**src/rtl/instruction_fetch_unit.sv**
```systemverilog
// Instruction fetch unit: owns the PC and instruction register, fetches over a
// req/ack handshake and applies the control word's PS/IL/K fields.
module instruction_fetch_unit #(
  parameter int                 ADDR_W   = 64,
  parameter logic [ADDR_W-1:0]  RESET_PC = '0,
  parameter int                 TIMEOUT  = 15
) (
  input  logic              i_clock,
  input  logic              i_reset,
  input  logic [1:0]        i_ps,
  input  logic              i_il,
  input  logic              i_imm_sel,
  input  logic [63:0]       i_k,
  input  logic [63:0]       i_bus_in,
  output logic              o_imem_req,
  output logic [ADDR_W-1:0] o_imem_addr,
  input  logic [31:0]       i_imem_rdata,
  input  logic              i_imem_ack,
  output logic [31:0]       o_instruction,
  output logic [ADDR_W-1:0] o_pc,
  output logic [ADDR_W-1:0] o_pc_plus4,
  output logic              o_stall,
  output logic              o_fetch_fault
);

  localparam int              CNT_W    = (TIMEOUT > 2) ? $clog2(TIMEOUT) : 1;
  localparam bit              TO_EN    = (TIMEOUT != 0);
  localparam logic [CNT_W-1:0] CNT_LAST = CNT_W'((TIMEOUT > 0) ? TIMEOUT - 1 : 0);

  typedef enum logic {S_IDLE, S_FETCH} state_t;

  state_t              r_state, w_state_next;
  logic [ADDR_W-1:0]   r_pc, w_pc_next;
  logic [31:0]         r_instr, w_instr_next;
  logic                r_req, w_req_next;
  logic [ADDR_W-1:0]   r_addr, w_addr_next;
  logic                r_fault, w_fault_next;
  logic [CNT_W-1:0]    r_cnt, w_cnt_next;
  logic                w_capture;
  logic                w_stall;

  logic [1:0]          r_pend_ps;
  logic                r_pend_sel;
  logic [25:0]         r_pend_k;
  logic [ADDR_W-1:0]   r_pend_bus;

  logic [ADDR_W-1:0]   w_bus;
  logic                w_unused_k;

  assign w_bus      = ADDR_W'(i_bus_in);
  assign w_unused_k = ^i_k[63:26];

  // Branch offsets are word offsets: sign-extend the selected field, then scale by 4.
  function automatic logic [ADDR_W-1:0] f_pc_update(
    input logic [1:0]        ps,
    input logic              imm_sel,
    input logic [25:0]       k,
    input logic [ADDR_W-1:0] bus,
    input logic [ADDR_W-1:0] pc
  );
    logic [ADDR_W-1:0] off;
    if (imm_sel) off = {{(ADDR_W-26){k[25]}}, k[25:0]};
    else         off = {{(ADDR_W-19){k[18]}}, k[18:0]};
    case (ps)
      2'b00:   f_pc_update = pc;
      2'b01:   f_pc_update = pc + ADDR_W'(4);
      2'b10:   f_pc_update = pc + (off << 2);
      default: f_pc_update = bus;
    endcase
  endfunction

  always_comb begin
    w_state_next = r_state;
    w_pc_next    = r_pc;
    w_instr_next = r_instr;
    w_req_next   = r_req;
    w_addr_next  = r_addr;
    w_fault_next = r_fault;
    w_cnt_next   = r_cnt;
    w_capture    = 1'b0;
    w_stall      = 1'b0;
    case (r_state)
      S_IDLE: begin
        if (i_il) begin
          w_stall      = 1'b1;
          w_capture    = 1'b1;
          w_addr_next  = r_pc;
          w_req_next   = 1'b1;
          w_fault_next = 1'b0;
          w_cnt_next   = '0;
          w_state_next = S_FETCH;
        end else begin
          w_pc_next = f_pc_update(i_ps, i_imm_sel, i_k[25:0], w_bus, r_pc);
        end
      end
      S_FETCH: begin
        if (i_imem_ack) begin
          w_instr_next = i_imem_rdata;
          w_req_next   = 1'b0;
          w_state_next = S_IDLE;
          w_pc_next    = f_pc_update(r_pend_ps, r_pend_sel, r_pend_k, r_pend_bus, r_pc);
        end else begin
          w_stall    = 1'b1;
          w_cnt_next = r_cnt + CNT_W'(1);
          // Give up on the fetch; PC and instruction stay where they were.
          if (TO_EN && (r_cnt == CNT_LAST)) begin
            w_req_next   = 1'b0;
            w_fault_next = 1'b1;
            w_state_next = S_IDLE;
          end
        end
      end
      default: w_state_next = S_IDLE;
    endcase
  end

  always_ff @(posedge i_clock or posedge i_reset) begin
    if (i_reset) r_state <= S_IDLE;
    else         r_state <= w_state_next;
  end

  always_ff @(posedge i_clock or posedge i_reset) begin
    if (i_reset) begin
      r_pc       <= RESET_PC;
      r_instr    <= '0;
      r_req      <= 1'b0;
      r_addr     <= '0;
      r_fault    <= 1'b0;
      r_cnt      <= '0;
      r_pend_ps  <= '0;
      r_pend_sel <= 1'b0;
      r_pend_k   <= '0;
      r_pend_bus <= '0;
    end else begin
      r_pc    <= w_pc_next;
      r_instr <= w_instr_next;
      r_req   <= w_req_next;
      r_addr  <= w_addr_next;
      r_fault <= w_fault_next;
      r_cnt   <= w_cnt_next;
      if (w_capture) begin
        r_pend_ps  <= i_ps;
        r_pend_sel <= i_imm_sel;
        r_pend_k   <= i_k[25:0];
        r_pend_bus <= w_bus;
      end
    end
  end

  assign o_imem_req    = r_req;
  assign o_imem_addr   = r_addr;
  assign o_instruction = r_instr;
  assign o_pc          = r_pc;
  assign o_pc_plus4    = r_pc + ADDR_W'(4);
  assign o_stall       = w_stall;
  assign o_fetch_fault = r_fault;

endmodule

```
**config.mk**
```make
export PLATFORM = ihp-sg13g2
export DESIGN_NAME = instruction_fetch_unit
export DESIGN_NICKNAME = d
export VERILOG_FILES = /design/src/rtl/instruction_fetch_unit.sv
export SDC_FILE = /design/constraint.sdc
export NUM_CORES = 1
export LEC_CHECK = 0
export ABC_AREA = 0
export BUFFER_PORTS_ARGS = -buffer_cell sg13g2_buf_2
export CAP_MARGIN = 10
export CELL_PAD_IN_SITES_DETAIL_PLACEMENT = 1
export CELL_PAD_IN_SITES_GLOBAL_PLACEMENT = 2
export CORE_MARGIN = 24
export CORE_UTILIZATION = 37
export DETAILED_ROUTE_END_ITERATION = 12
export GPL_TIMING_DRIVEN = 0
export HOLD_SLACK_MARGIN = 0.03
export PLACE_DENSITY = 0.83
export SLEW_MARGIN = 20
export SYNTH_ARGS = -nofsm -noshare
export SYNTH_HDL_FRONTEND = slang
export SYNTH_SLANG_ARGS = --single-unit
```
**constraint.sdc**
```tcl
create_clock -name i_clock -period 5.27 [get_ports i_clock]
set_input_delay 0.2635 -clock i_clock [delete_from_list [all_inputs] [get_ports i_clock]]
set_output_delay 0.2635 -clock i_clock [all_outputs]
set_load 0.05 [all_outputs]
```
==> results of run 1 <==
## routing by layer
| layer | GRT usage | vias to the layer above | part of all wire |
|---|---|---|---|
| Metal5 | 0.003451 | - | 0.0096 |
| Metal4 | 0.01884 | 96 | 0.084 |
| Metal3 | 0.2492 | 1362 | 0.46 |
| Metal2 | 0.3329 | 11810 | 0.44 |
| Metal1 | - | 10600 | - |
## worst max-delay path: stages (launching register included)
cell and delay, ns:
sg13g2_dfrbpq_1 0.29, sg13g2_buf_8 0.13, sg13g2_buf_1 0.17, sg13g2_inv_1 0.10
sg13g2_buf_2 0.12, sg13g2_buf_1 0.15, sg13g2_nor4_1 0.36, sg13g2_and4_1 0.27
sg13g2_buf_8 0.11, sg13g2_and3_1 0.20, sg13g2_nor2b_2 0.21, sg13g2_nand3_1 0.26
sg13g2_nor2_2 0.12, sg13g2_xor2_1 0.25, sg13g2_buf_2 0.22
## per-stage QoR
stage	area [um2]	utilization	cells	hold WS (ns)	setup TNS, ns
finish	45110	0.4418	3266	0.1347	0
global route	45110	0.4418	3266	0.07679	0
CTS	45110	0.4418	3266	0.05992	0
detailed placement	42880	0.4199	3216	0.2976	0
global placement	41320	0.4046	3001	0.2932	-441.68
floorplan	38340	-	2673	0.2790	0
## power by group through the flow
stage | combinational [W] | clock, W | sequential, W
2_1_floorplan | 0.00365 | 0 | 0.00470
3_3_place_gp | 0.00657 | 0 | 0.00391
3_5_place_dp | 0.00689 | 0 | 0.00386
4_1_cts | 0.00692 | 0.00207 | 0.00385
5_1_grt | 0.00743 | 0.00215 | 0.00389
6_report | 0.00704 | 0.00208 | 0.00385
## synth_stat cells, types with 42 or more instances
cell type and number:
sg13g2_o21ai_1 263, sg13g2_dfrbpq_1 260, sg13g2_buf_1 250, sg13g2_mux2_1 227, sg13g2_nand2_1 210, sg13g2_nor2_1 185
sg13g2_xnor2_1 153, sg13g2_a21oi_1 140, sg13g2_a22oi_1 100, sg13g2_inv_1 97, sg13g2_xor2_1 72, sg13g2_a221oi_1 68
sg13g2_nand3_1 68, sg13g2_and2_1 60, sg13g2_buf_2 60, sg13g2_nor3_1 58, sg13g2_a21o_1 56, sg13g2_buf_4 46
sg13g2_nor4_1 42
## final timing paths
kind | startpoint | end | slack (ns) | cells after the start
max | o_pc[21]$_DFFE_PP0P_ | o_pc_plus4[63] | 1.78 | 14
min | i_il | o_fetch_fault$_DFFE_PP0P_ | 0.13 | 2
max reg2reg | r_pend_k[18]$_DFFE_PP0P_ | o_pc[39]$_DFFE_PP0P_ | 1.79 | 19
min reg2reg | r_pend_bus[51]$_DFFE_PP0P_ | r_pend_bus[51]$_DFFE_PP0P_ | 0.31 | 2
max in group asynchronous | i_reset | o_pc[42]$_DFFE_PP0P_ | 3.80 | 7
min in group asynchronous | i_reset | r_pend_k[23]$_DFFE_PP0P_ | 0.71 | 4
## cells in the final DEF, fill, tap and decap left out, types with 4 or more instances in the layout
master,netlist,layout
sg13g2_a21o_1,56,56
sg13g2_a21oi_1,140,140
sg13g2_a21oi_2,7,7
sg13g2_a221oi_1,68,68
sg13g2_a22oi_1,100,100
sg13g2_and2_1,60,60
sg13g2_and3_1,19,19
sg13g2_and4_1,13,13
sg13g2_buf_1,250,465
sg13g2_buf_16,2,51
sg13g2_buf_2,60,388
sg13g2_buf_4,46,46
sg13g2_buf_8,18,18
sg13g2_dfrbpq_1,260,260
sg13g2_inv_1,97,97
sg13g2_mux2_1,227,227
sg13g2_nand2_1,210,210
sg13g2_nand2b_1,38,38
sg13g2_nand3_1,68,68
sg13g2_nand3b_1,11,11
sg13g2_nand4_1,40,40
sg13g2_nor2_1,185,185
sg13g2_nor2_2,4,4
sg13g2_nor2b_1,26,26
sg13g2_nor3_1,58,58
sg13g2_nor3_2,5,5
sg13g2_nor4_1,42,42
sg13g2_nor4_2,6,6
sg13g2_o21ai_1,263,263
sg13g2_or2_1,37,37
sg13g2_or3_1,10,10
sg13g2_or4_1,14,14
sg13g2_xnor2_1,153,153
sg13g2_xor2_1,72,72
## sequential cells by signal, indices dropped and copies added, names as in the netlist
signal,cells
o_imem_req,1
o_instruction,32
o_pc,64
o_fetch_fault,1
r_pend_sel,1
r_state,1
o_imem_addr,64
r_pend_ps,2
r_pend_bus,64
r_pend_k,26
r_cnt,4
## cell type report
type / count / share of cell area
clock inverters: 1 / 0.0002413
clock buffers: 49 / 0.04927
multi-input cells: 1938 / 0.4771
inverters: 99 / 0.01203
repair buffers: 543 / 0.1005
plain buffers: 376 / 0.07851
flip-flops and latches: 260 / 0.2823
## kinds of logic after synthesis
| kind of cell | Yosys count |
|---|---|
| AOI/OAI and AO/OA | 635 |
| xor gates and xnor gates | 225 |
| buffers and inverters | 475 |
| DFF | 260 |
| muxes | 227 |
| and+or+nand+nor | 851 |
==> flow_summary.toml, run 1 <==
[logic_synthesis]
synth_sequential_area_ratio = 0.3322
avgSynthCellArea_um2 = 14.34
synth_area_mm2 = 0.03834
most_used_flip_flop_cell_after_synthesis = "sg13g2_dfrbpq_1"
synth.top_cells.by_area = "sg13g2_dfrbpq_1 (33%), sg13g2_mux2_1 (11%), sg13g2_o21ai_1 (6.2%), sg13g2_xnor2_1 (5.8%), sg13g2_buf_1 (4.7%)"
synth_xor_area_frac = 0.08518
synth-simple-area-share = 0.1977
synth_largest_area_cell = "sg13g2_dfrbpq_1"
postSynthNetCount = 2840
ys.warnings.count = 1
synth_mux_area_frac = 0.1074
synth.ff_latch_count = 260
netlist-cell-type-count = 39
synth_comb_area_leader = "simple AND/OR/NAND/NOR gates"
yosys.area.top_type_share = 0.3322
synth_compound_area_frac = 0.1710
netlist_instances = 2673

[sta]
final-hold-violation-count = 0
finClkSkew_ns = 0.01747
drv_slew = 0
postLayoutSetupSlackWorst_ns = 1.777
worst-slew-pin-transition_ns = 0.6267
fanout_violations = 0
finalSetupViolCount = 0
grt_setup_unrepaired = "false"
layout_worst_path_cycle_share = 0.6627
max_slew_margin = 0.7501
maxClockFrequency_mhz = 286.3
period_minus_slack_ns = 3.493

[clock_network]
clock_sink_count = 260
post_cts_resize_count = 0
tritoncts = "built"
clk-insertion-delay-late_ns = 0.29
count_of_h_tree_levels_built_during_cts = 3
cts.repair_timing.setup_buffer_count = 0
numCtsBuffers = 42
clockRootBuffer = "sg13g2_buf_16"
cts_hold_repair_buffers = 0
max-clock-path-buffers = 3
clock_transition_at_the_registers_of_the_reported_paths_ns = 0.03

[route]
drt-wirelength-per-cell_um = 49.44
route.detailed.drc = 0
wl_metal3_mm = 74.87
wire_length_reported_by_the_detailed_router_mm = 161.5
routed-via-count = 23870
antenna_violating_nets_post_route = 0
drt-metal2-wl_mm = 71.55
wl_metal4_mm = 13.52
drtPass1Iterations = 8
drtIter0Drc = 2291
vias_per_cell = 7.308

[die]
num_tap_cells = 0
floorplan_die_area_mm2 = 0.1368
pin_count = 394
initial_core_util = 0.3755
die_width_um = 369.9
core.rowCount = 84
fp.coreArea_mm2 = 0.1021
die_height_um = 369.9

[cells_and_area]
fillers = 7311
final_layout_size_suffix_gt1_frac = 0.1635
antennaDiodeCount = 0
final_net_count = 3427
multi_input_comb_area_mm2 = 0.02152
ff_latch_area_mm2 = 0.01274
syn2layout_area_growth_pct = 17.65

[pwr]
seq_power_share = 0.297
maximum_resistive_drop_on_vdd_uv = 5849
overall_power_w = 0.01296
power_per_cell_area_mw_per_mm2 = 287.3
combPwrFrac = 0.543
p_leak_nw = 3522
pwr-share-clk = 0.160
switching_share = 0.4449
netSwitchingPower_w = 0.005765
intPower_w = 0.007190

[placement]
final_replace_weighted_congestion = 0.5873
io_buffer_count = 328
dp_worst_slack_ns = 1.938
dp_hpwl_mm = 132.5

[worst_setup_path]
worst-endpoint-required_ns = 5.01
critPathKind = "flip-flop to output pin"
cp_data_arrival_time_ns = 3.23
critical_path.endpoint_type = "output pin"
worst-path-max-fanout = 8
cp-start-kind = "flip-flop"

[grt]
initial_antenna_violation_count = 1
grt.overflow.total = 0
globalRouteTotalUtil = 0.1489
grt_max_degree = 9
grt_first_pass_wirelength_mm = 219.7
first_global_vias = 23460

[flow_run]
max_cap_viol_count = 0

[hold_path]
hold_wc_path_type = "primary input to flip-flop"

[status]
status = "finished clean"
Note: power is estimated with default switching activity, not from simulation.
==> inputs of run 2 (changes only) <==
--- a/config.mk
+++ b/config.mk
@@ -11,11 +11,11 @@
 export CELL_PAD_IN_SITES_DETAIL_PLACEMENT = 1
 export CELL_PAD_IN_SITES_GLOBAL_PLACEMENT = 2
 export CORE_MARGIN = 24
-export CORE_UTILIZATION = 37
+export CORE_UTILIZATION = 34
 export DETAILED_ROUTE_END_ITERATION = 12
 export GPL_TIMING_DRIVEN = 0
 export HOLD_SLACK_MARGIN = 0.03
-export PLACE_DENSITY = 0.83
+export PLACE_DENSITY = 0.8
 export SLEW_MARGIN = 20
 export SYNTH_ARGS = -nofsm -noshare
 export SYNTH_HDL_FRONTEND = slang
==> constraint.sdc (replaced) <==
create_clock -name i_clock -period 3.2 [get_ports i_clock]
set_input_delay 0.16 -clock i_clock [delete_from_list [all_inputs] [get_ports i_clock]]
set_output_delay 0.16 -clock i_clock [all_outputs]
set_load 0.05 [all_outputs]
==> run 2 against run 1 <==
Effect of this change:
- global-route usage fell by 0.71 points
- sequential power is 64% higher
- hold slack worse by 0.048 ns
- clock-buffer cell count did not move
- worst setup slack got worse by 1.7 ns
- sequential share of layout area shrank 0.64 points
- clock skew shrank 0.0061 ns
- highest routed layer unchanged
==> flow_summary.toml, run 2 (synthesized netlist as in run 1, its figures left out) <==
[die]
pin_count = 394
floorplan_die_area_mm2 = 0.1473
core.rowCount = 88
die_width_um = 383.8
fp.coreArea_mm2 = 0.1116
num_tap_cells = 0
die_height_um = 383.8
initial_core_util = 0.3436

[sta]
finalSetupViolCount = 0
worst-slew-pin-transition_ns = 0.5991
worst_hold_slack_ns = 0.08643
drv_slew = 0
finClkSkew_ns = 0.01137
final-hold-violation-count = 0
postLayoutSetupSlackWorst_ns = 0.1172
layout_worst_path_cycle_share = 0.9634
max_slew_margin = 0.7610
maxClockFrequency_mhz = 324.4
period_minus_slack_ns = 3.083
fanout_violations = 0

[pwr]
p_leak_nw = 4054
maximum_resistive_drop_on_vdd_uv = 11570
power_per_cell_area_mw_per_mm2 = 467.2
overall_power_w = 0.02157

[worst_setup_path]
critical_path.endpoint_type = "flip-flop"
worst_path_most_repeated_cell = "sg13g2_buf_1"
cp-startpoint = "r_pend_ps[1]$_DFFE_PP0P_"
cp_data_arrival_time_ns = 3.18
stage_delay_of_the_slowest_cell_on_the_critical_path_ns = 0.43
r2r-start = "r_pend_ps[1]$_DFFE_PP0P_"
worst-path-max-fanout = 8
slowest_stage = "sg13g2_buf_1"
worst-endpoint-required_ns = 3.30
crit_path_cell_chain = "buf_1, buf_1, inv_1, nand2_1, buf_1, nand2_1, buf_1, buf_1, buf_1, buf_1, o21ai_1, mux2_1, o21ai_1"
cp-start-kind = "flip-flop"
critPathKind = "flip-flop to flip-flop"
regToRegSetupSlack_ns = 0.12

[route]
wire_length_reported_by_the_detailed_router_mm = 166.4
route.detailed.drc = 0
drtIter0Drc = 2248
routed-via-count = 24270
vias_per_cell = 7.258
antenna_violating_nets_post_route = 0
drt-wirelength-per-cell_um = 49.75
drtPass1Iterations = 5

[clock_network]
tritoncts = "built"
count_of_h_tree_levels_built_during_cts = 3
clockRootBuffer = "sg13g2_buf_16"
numCtsBuffers = 42
max-clock-path-buffers = 3
clk-insertion-delay-late_ns = 0.29
clock_sink_count = 260
clock_transition_at_the_registers_of_the_reported_paths_ns = 0.03

[cells_and_area]
final_layout_size_suffix_gt1_frac = 0.1678
final_net_count = 3505
ff_latch_area_mm2 = 0.01274
stdcell_count = 3344
most-common-layout-cells = "sg13g2_buf_1 (481), sg13g2_buf_2 (405), sg13g2_o21ai_1 (263), sg13g2_dfrbpq_1 (260), sg13g2_mux2_1 (227)"
final_common_cell = "sg13g2_buf_1"
antennaDiodeCount = 0
finish.utilization = 0.4136
syn2layout_area_growth_pct = 20.38
multi_input_comb_area_mm2 = 0.02156
fillers = 8049

[grt]
grt_max_degree = 9
initial_antenna_violation_count = 1
globalRouteTotalUtil = 0.1417
grt_first_pass_wirelength_mm = 225.3
first_global_vias = 23820
grt.overflow.total = 0

[placement]
placed_cell_count = 3217
dp_worst_slack_ns = -0.1210
io_buffer_count = 328
dp_hpwl_mm = 135.4
final_replace_weighted_congestion = 0.5964

[status]
status = "finished clean"

[flow_run]
max_cap_viol_count = 0

[hold_path]
worstHoldStart = "i_bus_in[25]"
hold_wc_path_type = "primary input to flip-flop"
run 2: cell types whose count changed in the layout (fill, tap and decap cells not counted), sizes merged:
| cell | delta |
|---|---|
| dlygate4sd3 | +42 |
| buf | +36 |
run 2: metal layers:
metal / wire length [um] / GRT usage / vias to the layer above / share of wire
Metal1: - / - / 10760 / -
Metal2: 75250 / 0.3204 / 12080 / 0.45
Metal3: 78240 / 0.2395 / 1363 / 0.47
Metal4: 12190 / 0.01504 / 66 / 0.073
Metal5: 694 / 0.0005978 / - / 0.0042
run 2: cell type report:
type,instances,share of cell area
inverter,99,0.01183
clock inverter,1,0.0002359
buffer,376,0.07677
sequential,260,0.2760
clock buffer,49,0.04815
timing repair buffer,621,0.1199
multi-input combinational,1938,0.4672
run 2: worst paths after layout:
check,end,cells past startpoint
min in group asynchronous,r_pend_bus[49]$_DFFE_PP0P_,4
worst min-delay path,r_pend_bus[25]$_DFFE_PP0P_,2
max in group asynchronous,o_imem_addr[3]$_DFFE_PP0P_,7
worst max register to register,o_pc[17]$_DFFE_PP0P_,13
worst min register to register,o_pc[1]$_DFFE_PP0P_,2
worst max-delay path,o_pc[17]$_DFFE_PP0P_,13
run 2: power breakdown:
group	internal (W)	total, W	switching [W]
logic	0.00380	0.0118	0.00802
registers	0.00591	0.00633	0.000423
clock network	0.00223	0.00341	0.00118
total	0.0119	0.0216	0.00962
run 2: worst max-delay path, delay by kind of cell, from the launching register on:
kind	cells	cell delay, ns
multiplexers	1	0.15
flip-flops	1	0.16
AO/OA/AOI/OAI	2	0.32
AND/OR/NAND/NOR	2	0.29
buffers and inverters	8	1.97
run 2: what timing repair did:
item / in CTS / in global routing
hold buffers: 41 / 1
resized for setup: 7 / 17
gates cloned: 0 / 0
endpoints found under the setup margin: 15 / 34
hold endpoints to repair: 42 / 1
setup buffers: 0 / 35
pin swaps: 2 / 17
run 2: metrics by stage:
stage / instance area [um2] / setup TNS, ns
after global placement: 41320 / -148.11
after CTS: 45820 / 0
final: 46160 / 0
after detailed placement: 42890 / -0.5381
after floorplan: 38350 / 0
after global routing: 46160 / -0.06825
==> inputs of run 3 (changes only) <==
--- a/config.mk
+++ b/config.mk
@@ -16,6 +16,7 @@
 export GPL_TIMING_DRIVEN = 0
 export HOLD_SLACK_MARGIN = 0.03
 export PLACE_DENSITY = 0.8
+export SETUP_SLACK_MARGIN = 0.5
 export SLEW_MARGIN = 20
 export SYNTH_ARGS = -nofsm -noshare
 export SYNTH_HDL_FRONTEND = slang
==> run 3 against run 2 <==
Effect of this change:
- worst setup slack improved by 0.24 ns
- clock power about the same
- first-iteration DRC count increased by 3.0%
- core utilization increased by 2.0 points
- clock skew increased by 0.0012 ns
- final cell count increased by 3.8%
- power increased by 4.3%
- clock-buffer cell count unchanged
- hold slack got worse by 0.0043 ns
- critical path depth decreased by 2
- register-to-register slack improved by 0.28 ns
- global-route usage increased by 0.17 points
==> flow_summary.toml, run 3 (synthesized netlist as in run 1, its figures left out) <==
[route]
vias_per_cell = 7.175
routed-via-count = 24900
antenna_violating_nets_post_route = 0
drt-wirelength-per-cell_um = 48.80
route.detailed.drc = 0
wire_length_reported_by_the_detailed_router_mm = 169.3
drtIter0Drc = 2315
drtPass1Iterations = 5

[grt]
initial_antenna_violation_count = 1
first_global_vias = 24130
grt_max_degree = 9
globalRouteTotalUtil = 0.1435
grt_first_pass_wirelength_mm = 228.2
grt.overflow.total = 0

[worst_setup_path]
regToRegSetupSlack_ns = 0.40
worst_path_most_repeated_cell = "sg13g2_buf_1"
critPathKind = "primary input to flip-flop"
cp-start-kind = "primary input"
slowest_stage = "sg13g2_buf_1"
critical_path.endpoint_type = "flip-flop"
timing.critical_path.max_delay_family = "buffers and inverters"
stage_delay_of_the_slowest_cell_on_the_critical_path_ns = 0.41
worst_r2r_endpoint = "o_pc[47]$_DFFE_PP0P_"
worst-endpoint-required_ns = 3.28
worst-path-max-fanout = 8
worst-r2r-cell-count = 21
cp_data_arrival_time_ns = 2.92
cp.buffers_inverters = 8
r2r-start = "o_pc[3]$_DFFE_PP0P_"
crit_path_cell_chain = "buf_1, nor2b_1, buf_1, buf_1, buf_1, buf_1, buf_2, buf_1, buf_1, a221oi_1, a221oi_1"

[die]
core.rowCount = 88
die_height_um = 383.8
fp.coreArea_mm2 = 0.1116
pin_count = 394
num_tap_cells = 0
die_width_um = 383.8
initial_core_util = 0.3436
floorplan_die_area_mm2 = 0.1473

[cells_and_area]
final_common_cell = "sg13g2_buf_1"
syn2layout_area_growth_pct = 26.20
final_layout_size_suffix_gt1_frac = 0.2104
most-common-layout-cells = "sg13g2_buf_1 (508), sg13g2_buf_2 (443), sg13g2_o21ai_1 (263), sg13g2_dfrbpq_1 (256), sg13g2_mux2_1 (226)"
antennaDiodeCount = 0
final_net_count = 3631
fillers = 7972
ff_latch_area_mm2 = 0.01274
finish.utilization = 0.4336
multi_input_comb_area_mm2 = 0.02188

[sta]
grt_setup_unrepaired = "true"
total_negative_setup_slacks_ns = 0
layout_worst_path_cycle_share = 0.8895
finalSetupViolCount = 0
maxClockFrequency_mhz = 351.3
period_minus_slack_ns = 2.846
worst-slew-pin-transition_ns = 0.5934
drv_slew = 0
worst_hold_slack_ns = 0.08218
fanout_violations = 0
max_slew_margin = 0.7633
finClkSkew_ns = 0.01258
final-hold-violation-count = 0

[placement]
io_buffer_count = 328
dp_hpwl_mm = 135.4
final_replace_weighted_congestion = 0.5964

[clock_network]
max-clock-path-buffers = 3
count_of_h_tree_levels_built_during_cts = 3
clockRootBuffer = "sg13g2_buf_16"
clk-insertion-delay-late_ns = 0.29
clock_sink_count = 260
clock_transition_at_the_registers_of_the_reported_paths_ns = 0.02
numCtsBuffers = 42
tritoncts = "built"

[status]
status = "finished clean"

[pwr]
power_per_cell_area_mw_per_mm2 = 465.0
p_leak_nw = 3946
maximum_resistive_drop_on_vdd_uv = 8581

[hold_path]
worstHoldStart = "i_bus_in[25]"
worstHoldPathCells = 2
min_delay_worst_endpoint = "r_pend_bus[25]$_DFFE_PP0P_"
hold_wc_path_type = "primary input to flip-flop"

[flow_run]
max_cap_viol_count = 0
run 3: how the worst max path moves through the flow:
stage	cells past startpoint	slack, ns	from	to
2_1_floorplan	17	0.52	o_pc[3]$_DFFE_PP0P_	o_pc[63]$_DFFE_PP0P_
3_3_place_gp	2	-0.73	i_reset	o_pc[14]$_DFFE_PP0P_
3_5_place_dp	14	-0.12	r_state$_DFF_PP0_	o_pc[41]$_DFFE_PP0P_
4_1_cts	14	0.45	o_pc[10]$_DFFE_PP0P_	o_pc_plus4[20]
5_1_grt	21	0.27	o_pc[3]$_DFFE_PP0P_	o_pc[63]$_DFFE_PP0P_
6_report	11	0.35	i_ps[0]	o_pc[14]$_DFFE_PP0P_
run 3: cell type report:
cell class	instances	area share
Buffer	376	0.07570
Clock buffer	49	0.04593
Clock inverter	1	0.0002250
Inverter	99	0.01162
Multi-Input combinational cell	1938	0.4522
Sequential cell	260	0.2634
Timing Repair Buffer	747	0.1510
run 3: routing by layer:
metal / vias up / part of all wire / global-route usage / routed length (um)
Metal5: - / 0.0031 / 0 / 526
Metal4: 72 / 0.081 / 0.01575 / 13750
Metal3: 1444 / 0.47 / 0.2414 / 78980
Metal2: 12370 / 0.45 / 0.3258 / 76060
Metal1: 11010 / - / - / -
run 3: what timing repair did:
item	CTS	global route
setup endpoints to repair	94	83
pin swaps	42	95
hold endpoints to repair	42	1
gates resized for setup	118	148
gates cloned	0	0
setup buffers	72	89
hold buffers	41	1
run 3: power breakdown:
part | internal [W] | switching, W
Clock | 0.00223 | 0.00118
Sequential | 0.00592 | 0.000429
Combinational | 0.00447 | 0.00827
run 3: through the flow:
step	cell area [um2]	worst slack [ns]	instances	power, W
CTS	46850	0.4526	3380	0.02164
finish	48390	0.3536	3470	0.02250
global route	48390	0.2724	3470	0.02339
detailed placement	42890	-0.1210	3217	0.01778
floorplan	38350	0.5195	2673	0.01370
global placement	41320	-0.7251	3001	0.01728
